$ cat config.mk
export PLATFORM = asap7
export DESIGN_NAME = byte_serializer
export DESIGN_NICKNAME = d
export VERILOG_FILES = /design/src/rtl/byte_serializer.sv
export SDC_FILE = /design/constraint.sdc
export NUM_CORES = 1
export LEC_CHECK = 0
export CAP_MARGIN = 15
export CORE_UTILIZATION = 43
export CORNER = BC
export DETAILED_ROUTE_END_ITERATION = 10
export DONT_BUFFER_PORTS = 1
export GPL_TIMING_DRIVEN = 0
export PLACE_DENSITY_LB_ADDON = 0.05
export SLEW_MARGIN = 30
export SYNTH_ARGS = -nofsm -noshare
export SYNTH_HDL_FRONTEND = slang
export SYNTH_SLANG_ARGS = --single-unit
$ cat constraint.sdc
# times in ps, capacitances in fF
create_clock -name CLK -period 255 [get_ports CLK]
set_input_delay 12.75 -clock CLK [delete_from_list [all_inputs] [get_ports CLK]]
set_output_delay 12.75 -clock CLK [all_outputs]
set_load 0.5 [all_outputs]
$ cat src/rtl/byte_serializer.sv
// byte_serializer: accepts a parallel word over valid/ready and shifts it out
// as a framed serial stream (start bit, WIDTH data bits, stop bit).
module byte_serializer #(
  parameter int unsigned WIDTH      = 8,
  parameter int unsigned BIT_CYCLES = 1,
  parameter int unsigned LSB_FIRST  = 1
) (
  input  logic             CLK,
  input  logic             RST,
  input  logic [WIDTH-1:0] D,
  input  logic             in_valid,
  output logic             in_ready,
  output logic             sout,
  output logic             busy,
  output logic             done
);

  localparam int unsigned CW = (BIT_CYCLES > 1) ? $clog2(BIT_CYCLES) : 1;
  localparam int unsigned BW = (WIDTH > 1) ? $clog2(WIDTH) : 1;
  localparam logic [CW-1:0] CYC_LAST = CW'(BIT_CYCLES - 1);
  localparam logic [BW-1:0] BIT_LAST = BW'(WIDTH - 1);

  typedef enum logic [1:0] {
    IDLE  = 2'd0,
    START = 2'd1,
    DATA  = 2'd2,
    STOP  = 2'd3
  } state_t;

  state_t           state, state_n;
  logic [CW-1:0]    cyc_cnt, cyc_n;
  logic [BW-1:0]    bit_cnt, bit_n;
  logic [WIDTH-1:0] shift, shift_n;
  logic             sout_n, busy_n, done_n;
  logic             last_cyc;

  // Ready only while idle; accept happens on the edge that sees in_valid.
  assign in_ready = (state == IDLE);
  assign last_cyc = (cyc_cnt == CYC_LAST);

  // State, counters, shift register and registered outputs.
  always_ff @(posedge CLK) begin
    if (RST) begin
      state   <= IDLE;
      cyc_cnt <= '0;
      bit_cnt <= '0;
      shift   <= '0;
      sout    <= 1'b1;
      busy    <= 1'b0;
      done    <= 1'b0;
    end else begin
      state   <= state_n;
      cyc_cnt <= cyc_n;
      bit_cnt <= bit_n;
      shift   <= shift_n;
      sout    <= sout_n;
      busy    <= busy_n;
      done    <= done_n;
    end
  end

  // Next-state logic; outputs are computed from the next state so they line
  // up with the state they describe.
  always_comb begin
    state_n = state;
    cyc_n   = cyc_cnt;
    bit_n   = bit_cnt;
    shift_n = shift;
    sout_n  = 1'b1;
    busy_n  = 1'b0;
    done_n  = 1'b0;

    unique case (state)
      IDLE: begin
        if (in_valid) begin
          state_n = START;
          shift_n = D;
          cyc_n   = '0;
          bit_n   = '0;
        end
      end
      START: begin
        if (last_cyc) begin
          cyc_n   = '0;
          bit_n   = '0;
          state_n = DATA;
        end else begin
          cyc_n = CW'(cyc_cnt + 1'b1);
        end
      end
      DATA: begin
        if (last_cyc) begin
          cyc_n   = '0;
          shift_n = (LSB_FIRST != 0) ? (shift >> 1) : (shift << 1);
          if (bit_cnt == BIT_LAST) begin
            state_n = STOP;
          end else begin
            bit_n = BW'(bit_cnt + 1'b1);
          end
        end else begin
          cyc_n = CW'(cyc_cnt + 1'b1);
        end
      end
      STOP: begin
        if (last_cyc) begin
          cyc_n   = '0;
          state_n = IDLE;
        end else begin
          cyc_n = CW'(cyc_cnt + 1'b1);
        end
      end
      default: begin
        state_n = IDLE;
      end
    endcase

    unique case (state_n)
      IDLE:    sout_n = 1'b1;
      START:   sout_n = 1'b0;
      DATA:    sout_n = (LSB_FIRST != 0) ? shift_n[0] : shift_n[WIDTH-1];
      STOP:    sout_n = 1'b1;
      default: sout_n = 1'b1;
    endcase

    busy_n = (state_n != IDLE);
    done_n = (state_n == STOP) && (cyc_n == CYC_LAST);
  end

endmodule

# Word-level counts from Yosys, hierarchy flattened

Cells that the tools add are included.

Add/sub/neg operators: 2
Equal/unequal tests: 11
Muxes and demuxes: 18
Bitwise logic cells: 1
Reductions and logical operators: 10

Operator list:

| kind                  | number |
|---|---|
| $mux W8               | 2 |
| $pmux W8 S2           | 1 |
| $mux W3               | 4 |
| $mux W2               | 5 |
| $pmux W3 S3           | 1 |
| $eq A2 B2 Y1 const B  | 4 |
| $ne A2 B2 Y1 const B  | 4 |
| $pmux W2 S4           | 1 |
| $reduce_and A5 Y1     | 1 |
| $eq A2 B1 Y1 const B  | 2 |
| $logic_not A2 Y1      | 2 |
| $reduce_bool A2 Y1    | 2 |
| $add A3 B1 Y3 const B | 1 |
| $eq A3 B3 Y1 const B  | 1 |
| $pmux W1 S3           | 1 |
| $reduce_and A3 Y1     | 1 |
| $reduce_bool A3 Y1    | 1 |
| $reduce_or A3 Y1      | 1 |
| $mux W1               | 2 |
| $pmux W1 S2           | 1 |
| $reduce_or A2 Y1      | 1 |
| $add A1 B1 Y1 const B | 1 |
| $logic_and A1 B1 Y1   | 1 |
| $not A1 Y1            | 1 |

Register bits after elaboration: 17
Input port bits: 11
Output and inout port bits: 4
Logic and storage cells: 50

# Depth between registers and ports, before layout

Gate-level depths: netlist of the first run.

Depth in word-level cells: 7
Depth in mapped cells: 7
Mapped depth without buffers: 4

# Least setup slack after synthesis of the first run

OpenSTA, ideal clock, no wires.

Path type: register -> register
Start: reg state[0]
End: reg bit_cnt[1]
Library setup time: 15.2 ps
Data arrival time: 148.7 ps
Data required time: 239.8 ps
Slack: 91.2 ps
Cell stages (with the launch flop): 6
Path buffers: 1
Clock period less this slack: 163.8 ps
Path through: DFFHQNx1 BUFx6f AND2x2 AND3x4 AND5x1 OA31x2

Longest elaborated chain between the ends: 3
Elaborated cells between the ends (all ways): 10
Classes of those cells: eq/ne (6); mux (1); reduce/logical (3)

RTL lines:

| what                                                         | RTL line | RTL |
|---|---|---|
| from (decl)                                                  | 30       | `state_t state, state_n;` |
| from (signal assigned)                                       | 52       | `state <= state_n;` |
| $eq A2 B2 Y1 (tied with other cells)                         | 73       | `unique case (state)` |
| $ne A2 B2 Y1 (no line) or $reduce_bool A3 Y1 (tied branches) | --       |  |
| $reduce_and A5 Y1 (no line)                                  | --       |  |
| to (signal assigned)                                         | 54       | `bit_cnt <= bit_n;` |
| to (decl)                                                    | 32       | `logic [BW-1:0] bit_cnt, bit_n;` |

Parallel ways exist; a longest one is shown, timed or not.
A chain may end at the register's enable or synchronous reset.

# Worst setup path after layout of the first run

Start: reg state[0]
End: reg shift[6]

Longest elaborated chain between the ends: 3
Elaborated cells between the ends (all ways): 7
Classes of those cells: eq/ne (3); mux (1); reduce/logical (3)

RTL lines:

| what                                                         | RTL line | RTL |
|---|---|---|
| $eq A2 B2 Y1 or $logic_not A2 Y1 (tied branches)             | 73       |  |
| $ne A2 B2 Y1 (no line) or $reduce_bool A2 Y1 (tied branches) | --       |  |
| $reduce_and A3 Y1 (no line)                                  | --       |  |
| to (signal assigned)                                         | 55       | `shift <= shift_n;` |
| to (decl)                                                    | 33       | `logic [WIDTH-1:0] shift, shift_n;` |

Parallel ways exist; a longest one is shown, timed or not.

==> results of run 1 <==
-- critical path, delay by kind of cell (launching register included) --
family | cells | cell delay (ps)
AO/OA/AOI/OAI | 2 | 24
AND/OR/NAND/NOR | 2 | 35
flip-flops | 1 | 40
buffers and inverters | 4 | 68
-- report_power, final --
part | internal, W | switching [W]
logic | 0.0000266 | 0.0000252
registers | 0.000108 | 0.00000324
clock network | 0.0000424 | 0.0000345
-- repair_timing --
action / in CTS / in global routing
hold buffers: 18 / 0
setup buffers: 0 / 0
endpoints found under the hold margin: 15 / 0
-- cell usage in the layout (no fill, tap or decap) --
cell      netlist  routed
OR4x1           1       1
NAND3x1         1       1
AND3x2          1       1
BUFx6f          3       3
DFFHQNx1       17      17
NAND2x1         6       6
AOI21x1         5       5
BUFx2           2      23
AO21x1          2       2
OR2x2           4       4
NOR3x1          1       1
AND2x2          3       3
AND5x1          1       1
AO32x1          4       4
BUFx3           1       1
OR2x4           1       1
OA21x2          9       9
AND3x1          2       2
OA211x2         2       2
NOR2x1          7       7
OR3x1           3       3
AND4x2          1       1
AND3x4          1       1
AO221x2         1       1
AOI211x1        1       1
OAI21x1         2       2
OA31x2          1       1
INVx1          15      15
BUFx12          0       1
AND4x1          1       1
-- state kept, by name, summed over array words and instances, names as in the netlist --
register  count
bit_cnt       3
busy          1
cyc_cnt       1
done          1
shift         8
sout          1
state         2
-- worst max path at each step --
stage / start / to / slack, ps / cells past startpoint
6_report: state[0] / shift[6] / 77 / 8
5_1_grt: state[0] / shift[4] / 73 / 8
4_1_cts: state[0] / shift[4] / 78 / 8
3_5_place_dp: state[1] / sout / 85 / 6
3_3_place_gp: state[0] / bit_cnt[1] / 86 / 5
2_1_floorplan: state[0] / bit_cnt[1] / 91 / 5
-- synthesized netlist by cell type --
cell,count
OR2x4,1
NOR2x1,7
AND4x2,1
AND2x2,3
BUFx2,2
AND4x1,1
AND3x1,2
OAI21x1,2
OR3x1,3
AOI21x1,5
AND3x2,1
INVx1,15
AOI211x1,1
NOR3x1,1
AO221x2,1
AO32x1,4
OA21x2,9
OA31x2,1
OR2x2,4
OR4x1,1
BUFx3,1
DFFHQNx1,17
AO21x1,2
NAND2x1,6
OA211x2,2
AND5x1,1
NAND3x1,1
BUFx6f,3
AND3x4,1
-- metrics by stage --
stage	worst slack (ps)	hold WS (ps)
6_report	76.6	3.05
5_1_grt	73.3	1.87
4_1_cts	77.5	2.56
3_5_place_dp	85.2	18.0
3_3_place_gp	86.1	18.0
2_1_floorplan	91.2	16.8
-- routing by layer --
| layer | wire length (um) | vias up | track usage [%] |
|---|---|---|---|
| M3 | 98 | 43 | 9.40 |
| M4 | 13 | 14 | 1.74 |
| M1 | - | 378 | - |
| M2 | 94 | 491 | 11.2 |
| M7 | 0 | - | 0 |
| M5 | 12 | 0 | 2.96 |
| M6 | 0 | 0 | 0 |
-- logic make-up (layout without fill, tap and decap cells) --
family / count (synthesis) / after routing
AO/OA/AOI/OAI: 27 / 27
buffers and inverters: 21 / 43
flip-flops: 17 / 17
AND/OR/NAND/NOR: 34 / 34
-- final cells by class --
type	count	area [um2]
plain buffers	6	0.671
clock buffers	4	0.452
fillers	168	12.0
inverters	15	0.656
multi-input cells	61	6.53
flip-flops and latches	17	4.96
well taps	38	1.11
repair buffers	18	1.31
==> summary.txt, run 1 <==
Worst setup path
  – Reg-to-reg startpoint: state[0]
  – R2R setup slack: 77 ps
  – Worst reg-to-reg path cell count: 8
  – Worst EP required: 282 ps
  – Slowest-stage cell, CP: DFFHQNx1
  – Critical path arrival: 205 ps
  – Setup crit start kind: register
  – Slowest Stage Delay on Critical Path: 40 ps
  – Reg-to-reg endpoint: shift[6]
  – WS Path Type: register to register
  – Crit path max fanout: 10
  – CP Cell Sequence: BUFx6f -> AND3x2 -> BUFx6f -> AO21x1 -> BUFx2 -> OR2x2 -> AOI21x1 -> BUFx2
  – CP Capture Type: register

Synth
  – Sequential-to-total area share from yosys stat: approximately two fifths
  – Post-synthesis simple-gate area fraction: 26.3%
  – Post-synthesis compound-gate area fraction: 24.7%
  – Netlist Area Pre-Place: 12.8 um2
  – XOR/XNOR Fraction of Synth Area: 0%
  – Cells after Synth: 99
  – Unique masters post-synth: 29
  – Main combinational cell family by area after synthesis: simple AND/OR/NAND/NOR gates
  – Syn avg cell area: 0.129 um2
  – Synth top area share: 38.7%
  – FF+latch count, synth: 17
  – Synth warn: 1
  – Syn Nets: 110
  – Adder-cell area share of the yosys netlist: 0%
  – Synth top area cells: DFFHQNx1, OA21x2, INVx1, NOR2x1, AOI21x1
  – Post-synth top area cell: DFFHQNx1

Placement
  – Placer Congestion: 0.458
  – Post-DP Area: 13.9 um2
  – PortBufs: 0
  – HPWL after DPL: 156 um
  – Placed cell count: 137

Final layout
  – ANT cells: 0
  – Nets: 133
  – Share of cells above drive strength 1: 43.0%
  – Final Util: 56.6%
  – Final cell count without fillers: 159
  – Final Instance Area: roughly 16 um2
  – Area Overhead vs Synth: 22.4%

Timing
  – Least-Margin Pin Slew: 44.5 ps
  – Final TNS setup: 0 ps
  – RSZ-0062 raised after global routing: no
  – Setup-failing EPs final: 0
  – Min cycle time layout: 178 ps
  – Achievable Freq: 5610 MHz
  – Final Skew: 2.16 ps
  – Final Max Slew Viols: 0
  – Final hold vios: 0
  – Relative slew slack: 86.1%
  – Final Cycle Share: a little over two thirds

Pwr
  – VDD IR max: 6.32 mV
  – Power, Total: 0.000240 W
  – Static leakage: 9.49 nW
  – Power density over cell area: about 15000 nW/um2

Hold path
  – Hold Path End: shift[7]
  – Hold Path Class: primary input to register
  – WHS Path Cells: 4
  – Hold path start: D[7]

Flow run
  – Max-cap check violation count: 0

Global route
  – Vias in the first global route: 912
  – Largest net degree at the start of global routing: 11
  – First-pass GRT wire length: about 370 um
  – GRT Total Usage: under 10%
  – Grt ovf: 0

Clock network
  – CTS H-tree depth: 1
  – Clk buf depth: 2
  – Quantity of gates resized following cts: 0
  – Clk slew on worst S/H paths: 23 ps
  – Clock sinks: 17
  – Number of CTS-inserted buffers: 3
  – CTS tree: built
  – Worst-skew pair later-pin latency: 33 ps
  – Root Buffer: BUFx2

Routing
  – Routed WL: 218 um
  – Routed WL per cell: 1.37 um
  – Drt first-iter violations: 7
  – Vias: 926
  – Remaining DRCs: 0
  – Via density per instance: between 5 and 6
  – Drt pass-1 iters: 2
  – Post-route ant nets: 0

Die
  – Initial core utilization: 46.3%
  – Core Area: 27.7 um2
  – Die W: 7.46 um
  – Num rows: 19
  – Die height: 7.46 um
  – Die ar.: about 56 um2
  – I/O pin count: 15

Status
  – Status: complete, no violations
Power figures use the tool's default switching activity.
==> run 2, diff against run 1 <==
==> constraint.sdc (replaced) <==
# times in ps, capacitances in fF
create_clock -name CLK -period 180 [get_ports CLK]
set_input_delay 9 -clock CLK [delete_from_list [all_inputs] [get_ports CLK]]
set_output_delay 9 -clock CLK [all_outputs]
set_load 0.5 [all_outputs]
==> run 2 against run 1 <==
  * Sequential share of layout area is 0.15 points lower
  * Clock-buffer cell count unchanged
  * Flip-flop and latch count unchanged
  * Clock skew down 0.36 ps
  * Clock power is 42% higher
  * Setup slack got worse by 71 ps
  * Routed wire length down 0.46%
  * Design area rose by 0.46%
  * Total power is 42% higher
  * Register-to-register slack worse by 71 ps
  * First-iteration DRC count rose by 43%
  * Critical path type unchanged
  * Largest cell class unchanged
  * Highest routed layer unchanged
==> summary.txt, run 2 (same netlist as run 1, synthesis figures left out) <==
Worst setup path
  – Worst EP required: 207 ps (-74 ps)
  – Crit path buf inv count: 4 (unchanged)
  – Setup crit start kind: register
  – CP Cell Sequence: BUFx6f -> AND3x2 -> BUFx6f -> AO21x1 -> BUFx2 -> OA21x2 -> NOR2x1 -> BUFx2
  – WS Path Type: register to register
  – CP top delay family: buffers and inverters
  – Critical path arrival: 202 ps (-3 ps)
  – CP Capture Type: register
  – Slowest-stage cell, CP: DFFHQNx1
  – Slowest Stage Delay on Critical Path: 40 ps (about the same)
  – Crit path max fanout: 10 (unchanged)

Placement
  – Placer Congestion: 0.458 (unchanged)
  – PortBufs: 0 (unchanged)
  – HPWL after DPL: 156 um (unchanged)

Timing
  – Hold WS: 0.603 ps (-2.45 ps)
  – Final TNS setup: 0 ps (unchanged)
  – Least-Margin Pin Slew: 44.6 ps (+0.121 ps)
  – Setup-failing EPs final: 0 (unchanged)
  – Final Cycle Share: 97.1% (+27 points)
  – RSZ-0062 raised after global routing: no
  – Final Skew: 1.80 ps (-0.360 ps)
  – Achievable Freq: 5720 MHz (+2.0%)
  – Final Max Slew Viols: 0 (unchanged)
  – Min cycle time layout: 175 ps (-3.55 ps)
  – Final hold vios: 0 (unchanged)
  – Relative slew slack: 86.1% (about the same)

Die
  – Core Area: 27.7 um2 (unchanged)
  – Die ar.: 55.6 um2 (unchanged)
  – I/O pin count: 15 (unchanged)
  – Initial core utilization: 46.3% (unchanged)
  – Die height: 7.46 um (unchanged)
  – Num rows: 19 (unchanged)
  – Die W: 7.46 um (unchanged)

Clock network
  – Clock sinks: 17 (unchanged)
  – Number of CTS-inserted buffers: 3 (unchanged)
  – Clk slew on worst S/H paths: 24 ps (about the same)
  – CTS H-tree depth: 1 (unchanged)
  – Worst-skew pair later-pin latency: 33 ps (about the same)
  – Root Buffer: BUFx2
  – Clk buf depth: 2 (unchanged)
  – CTS tree: built

Final layout
  – ANT cells: 0 (unchanged)
  – Reg with most FFs: shift
  – Most common cell after layout, fill and taps aside: BUFx2
  – Nets: 134 (+0.75%)
  – Max reg flops: 8 (unchanged)
  – Most frequent cells in the layout: BUFx2, DFFHQNx1, INVx1
  – Area Overhead vs Synth: 23.0%
  – Share of cells above drive strength 1: 43.4% (+0.47 points)
  – Largest regs: shift x8, bit_cnt x3, state x2

Routing
  – Routed WL per cell: 1.36 um (-1.1%)
  – Post-route ant nets: 0 (unchanged)
  – M2 wire length: 95 um (+1.1%)
  – Drt pass-1 iters: 2 (unchanged)
  – Vias: 942 (+1.7%)
  – M3 WL: 97 um (-1.0%)
  – DR WL M4: 11 um (-15%)
  – Routed WL: 217 um (-0.46%)
  – Drt first-iter violations: 10 (+3)
  – Remaining DRCs: 0 (unchanged)
  – Via density per instance: 5.89 (+1.1%)

Pwr
  – Static leakage: 9.57 nW (+0.85%)
  – Power density over cell area: 21600 nW/um2 (+41%)
  – VDD IR max: 9.04 mV (+43%)

Global route
  – Vias in the first global route: 914 (+0.22%)
  – Grt ovf: 0 (unchanged)
  – Largest net degree at the start of global routing: 11 (unchanged)
  – First-pass GRT wire length: 370 um (-1.1%)
  – GRT Total Usage: 5.09% (-0.051 points)

Status
  – Status: complete, no violations

Flow run
  – Max-cap check violation count: 0 (unchanged)

Hold path
  – Hold Path Class: primary input to register
-- run 2: cell count changes in the layout (fill, tap and decap cells not counted), sizes merged --
cell / before / now
BUF: 28 / 29
-- run 2: path summary, 6_finish.rpt --
check	start	endpoint	slack, ps	cells past startpoint
worst max-delay path	state[0]	shift[7]	5	8
worst min-delay path	D[6]	shift[6]	0.6	4
worst max register to register	state[0]	shift[7]	5	8
worst min register to register	bit_cnt[2]	bit_cnt[2]	41	1
-- run 2: power by group --
group | leakage (nW) | internal [W] | switching [W]
Clock | 0.359 | 0.0000600 | 0.0000491
Combinational | 6.46 | 0.0000379 | 0.0000359
Sequential | 2.75 | 0.000153 | 0.00000460
Total | 9.57 | 0.000251 | 0.0000896
-- run 2: metrics by stage --
step / area, um2 / setup WS, ps / utilization, % / total power [W] / cells
final: 15.8 / 5.14 / 56.9 / 0.000340 / 160
after floorplan: 12.8 / 16.2 / - / 0.000222 / 99
after CTS: 15.7 / 4.65 / 56.6 / 0.000341 / 159
after global placement: 13.9 / 11.1 / 50.3 / 0.000227 / 137
after global routing: 15.8 / 0.835 / 56.9 / 0.000349 / 160
after detailed placement: 13.9 / 10.2 / 50.3 / 0.000227 / 137
-- run 2: layout make-up --
type	instances	area (um2)
timing repair buffer	19	1.39
fill	164	11.9
multi-input combinational	61	6.53
tap	38	1.11
buffer	6	0.671
clock buffer	4	0.452
inverter	15	0.656
sequential	17	4.96
-- run 2: worst reg2reg max path, stage delays in order (launching register included) --
cell      delay (ps)
DFFHQNx1          40
BUFx6f            18
AND3x2            15
BUFx6f            15
AO21x1            17
BUFx2             21
OA21x2            22
NOR2x1             7
BUFx2             14
-- run 2: what timing repair did --
action                                 in CTS  in global routing
hold buffers                               18                  1
endpoints found under the hold margin      16                  1
setup buffers                               0                  0
gates resized for setup                     0                  0
-- run 2: routing by layer --
| layer | global-route usage [%] | vias to the layer above | share of wire [%] |
|---|---|---|---|
| M5 | 2.96 | 0 | 5.5 |
| M6 | 0 | 0 | 0 |
| M7 | 0 | - | 0 |
| M3 | 9.40 | 42 | 45 |
| M1 | - | 380 | - |
| M2 | 11.0 | 506 | 44 |
| M4 | 1.74 | 14 | 5.1 |
==> run 3, diff against run 2 <==
--- a/config.mk
+++ b/config.mk
@@ -6,6 +6,7 @@
 export NUM_CORES = 1
 export LEC_CHECK = 0
 export CAP_MARGIN = 15
+export CORE_ASPECT_RATIO = 1.75
 export CORE_UTILIZATION = 43
 export CORNER = BC
 export DETAILED_ROUTE_END_ITERATION = 10
==> run 3 against run 2 <==
  * Clock power about the same
  * Largest cell class unchanged
  * Combinational power down 2%
  * Setup slack better by 2.2 ps
  * Via count down 7.2%
  * Sequential power about the same
  * Core utilization down 0.28 points
  * Clock skew up 1.4 ps
  * Fmax up 1.3%
==> summary.txt, run 3 (same netlist as run 1, synthesis figures left out) <==
Clock network
  – Number of CTS-inserted buffers: 3 (unchanged)
  – CTS tree: built
  – Clk slew on worst S/H paths: 24 ps (about the same)
  – Clock sinks: 17 (unchanged)
  – Setup bufs post-CTS: 0 (unchanged)
  – CTS H-tree depth: 1 (unchanged)
  – Quantity of gates resized following cts: 0 (unchanged)
  – Worst-skew pair later-pin latency: 34 ps (about the same)
  – Root Buffer: BUFx2
  – Clk buf depth: 2 (unchanged)

Final layout
  – Area of the multi-input gates: 6.53 um2 (unchanged)
  – ANT cells: 0 (unchanged)
  – Final Instance Area: 16.1 um2 (+2.1%)
  – Most common cell after layout, fill and taps aside: BUFx2
  – Area Overhead vs Synth: 25.6%
  – Register area: 4.96 um2 (unchanged)
  – Max reg flops: 8 (unchanged)
  – Most frequent cells in the layout: BUFx2, DFFHQNx1, INVx1
  – Reg with most FFs: shift
  – Share of cells above drive strength 1: 43.0% (-0.47 points)
  – Total of fill cells in the finished design: 160 (-2.4%)
  – Nets: 133 (-0.75%)
  – Largest regs: shift x8, bit_cnt x3, state x2

Worst setup path
  – CP Capture Type: register
  – Cell with the most instances on the worst path: BUFx6f
  – Reg-to-reg startpoint: state[0]
  – Critical path arrival: 202 ps (about the same)
  – Worst EP required: 209 ps (about the same)
  – Setup crit start kind: register
  – Slowest-stage cell, CP: DFFHQNx1
  – CP startpoint: state[0]
  – CP Cell Sequence: BUFx6f -> AND3x2 -> BUFx6f -> AO21x1 -> OA21x2 -> NOR2x1 -> BUFx2
  – Slowest Stage Delay on Critical Path: 41 ps (about the same)
  – Worst reg-to-reg path cell count: 7 (-1)
  – Crit path max fanout: 10 (unchanged)
  – CP top delay family: compound AO/OA/AOI/OAI gates
  – WS Path Type: register to register
  – CP Depth: 7 (-1)
  – Crit path buf inv count: 3 (-1)

Pwr
  – VDD IR max: 4.63 mV (-49%)
  – Power density over cell area: 21000 nW/um2 (-2.7%)
  – Static leakage: 9.54 nW (-0.32%)

Global route
  – GRT Total Usage: 5.43% (+0.34 points)
  – Vias in the first global route: 950 (+3.9%)
  – First-pass GRT wire length: 384 um (+3.8%)
  – Grt ovf: 0 (unchanged)
  – Largest net degree at the start of global routing: 11 (unchanged)

Routing
  – DR WL M4: 15 um (+36%)
  – Routed WL: 225 um (+3.7%)
  – Routed WL per cell: 1.30 um (-4.1%)
  – Vias: 874 (-7.2%)
  – M3 WL: 118 um (+22%)
  – M2 wire length: 81 um (-15%)
  – Drt first-iter violations: 6 (-4)
  – Drt pass-1 iters: 2 (unchanged)
  – Remaining DRCs: 0 (unchanged)
  – Via density per instance: 5.05 (-14%)
  – Post-route ant nets: 0 (unchanged)

Status
  – Status: complete, no violations

Die
  – Die W: 6.13 um (-18%)
  – Die height: 9.22 um (+24%)
  – Initial core utilization: 45.1% (-1.2 points)
  – Die ar.: 56.5 um2 (+1.5%)
  – Core Area: 28.4 um2 (+2.6%)
  – I/O pin count: 15 (unchanged)
  – Num rows: 26 (+7)

Timing
  – Achievable Freq: 5790 MHz (+1.3%)
  – Final Skew: 3.24 ps (+1.43 ps)
  – Least-Margin Pin Slew: 46.3 ps (+1.63 ps)
  – Setup-failing EPs final: 0 (unchanged)
  – Final TNS setup: 0 ps (unchanged)
  – Hold WS: 2.00 ps (+1.40 ps)
  – Final Cycle Share: 95.9% (-1.2 points)
  – Relative slew slack: 85.5% (-0.51 points)
  – Final Max Slew Viols: 0 (unchanged)
  – Min cycle time layout: 173 ps (-2.17 ps)
  – RSZ-0062 raised after global routing: no
  – Final hold vios: 0 (unchanged)

Hold path
  – Hold Path Class: primary input to register
  – Hold path start: D[5]
  – WHS Path Cells: 4 (unchanged)

Flow run
  – Max-cap check violation count: 0 (unchanged)

Placement
  – Placer Congestion: 0.500 (+9.1%)
  – Post-DP Area: 14.3 um2 (+2.9%)
  – HPWL after DPL: 166 um (+6.7%)
  – PortBufs: 0 (unchanged)
run 3: cell types whose count changed in the layout (fill, tap and decap cells not counted), sizes merged:
cell  delta
BUF      -1
run 3: final cells by class:
type                       instances  area share [%]
multi-input combinational         61            40.6
sequential                        17            30.8
tap                               52            9.42
timing repair buffer              19            8.61
inverter                          15            4.08
buffer                             5            3.71
clock buffer                       4            2.81
run 3: path summary, 6_finish.rpt:
check,end,slack [ps]
max,shift[7],7
min,shift[5],2
max reg2reg,shift[7],7
min reg2reg,bit_cnt[2],40
run 3: layer usage:
metal / global-route usage, % / vias up / share of wire (%)
M1: - / 378 / -
M2: 10.3 / 451 / 36
M3: 11.3 / 34 / 52
M4: 1.89 / 11 / 6.7
M5: 2.77 / 0 / 4.4
M6: 0 / 0 / 0
M7: 0 / - / 0
run 3: worst reg2reg max path: stages (launching register included):
cell and delay (ps):
DFFHQNx1 41, BUFx6f 18, AND3x2 16, BUFx6f 15, AO21x1 32, OA21x2 25
NOR2x1 7, BUFx2 14
run 3: repair_timing:
| item | in CTS | in global routing |
|---|---|---|
| endpoints found under the hold margin | 16 | 0 |
| hold buffers | 19 | 0 |
| setup endpoints to repair | 0 | 1 |
run 3: per-stage QoR:
step	power, W	setup slack (ps)	utilization, %	instances
floorplan	0.000222	16.2	-	99
global placement	0.000227	10.5	50.4	151
detailed placement	0.000228	9.99	50.4	151
CTS	0.000341	5.89	56.9	174
global route	0.000348	0.541	56.6	173
finish	0.000338	7.31	56.6	173
run 3: power breakdown:
group          switching [W]  internal [W]  total (W)
registers         0.00000479      0.000153   0.000158
logic              0.0000355     0.0000371  0.0000726
clock network      0.0000481     0.0000600   0.000108
total              0.0000883      0.000250   0.000338
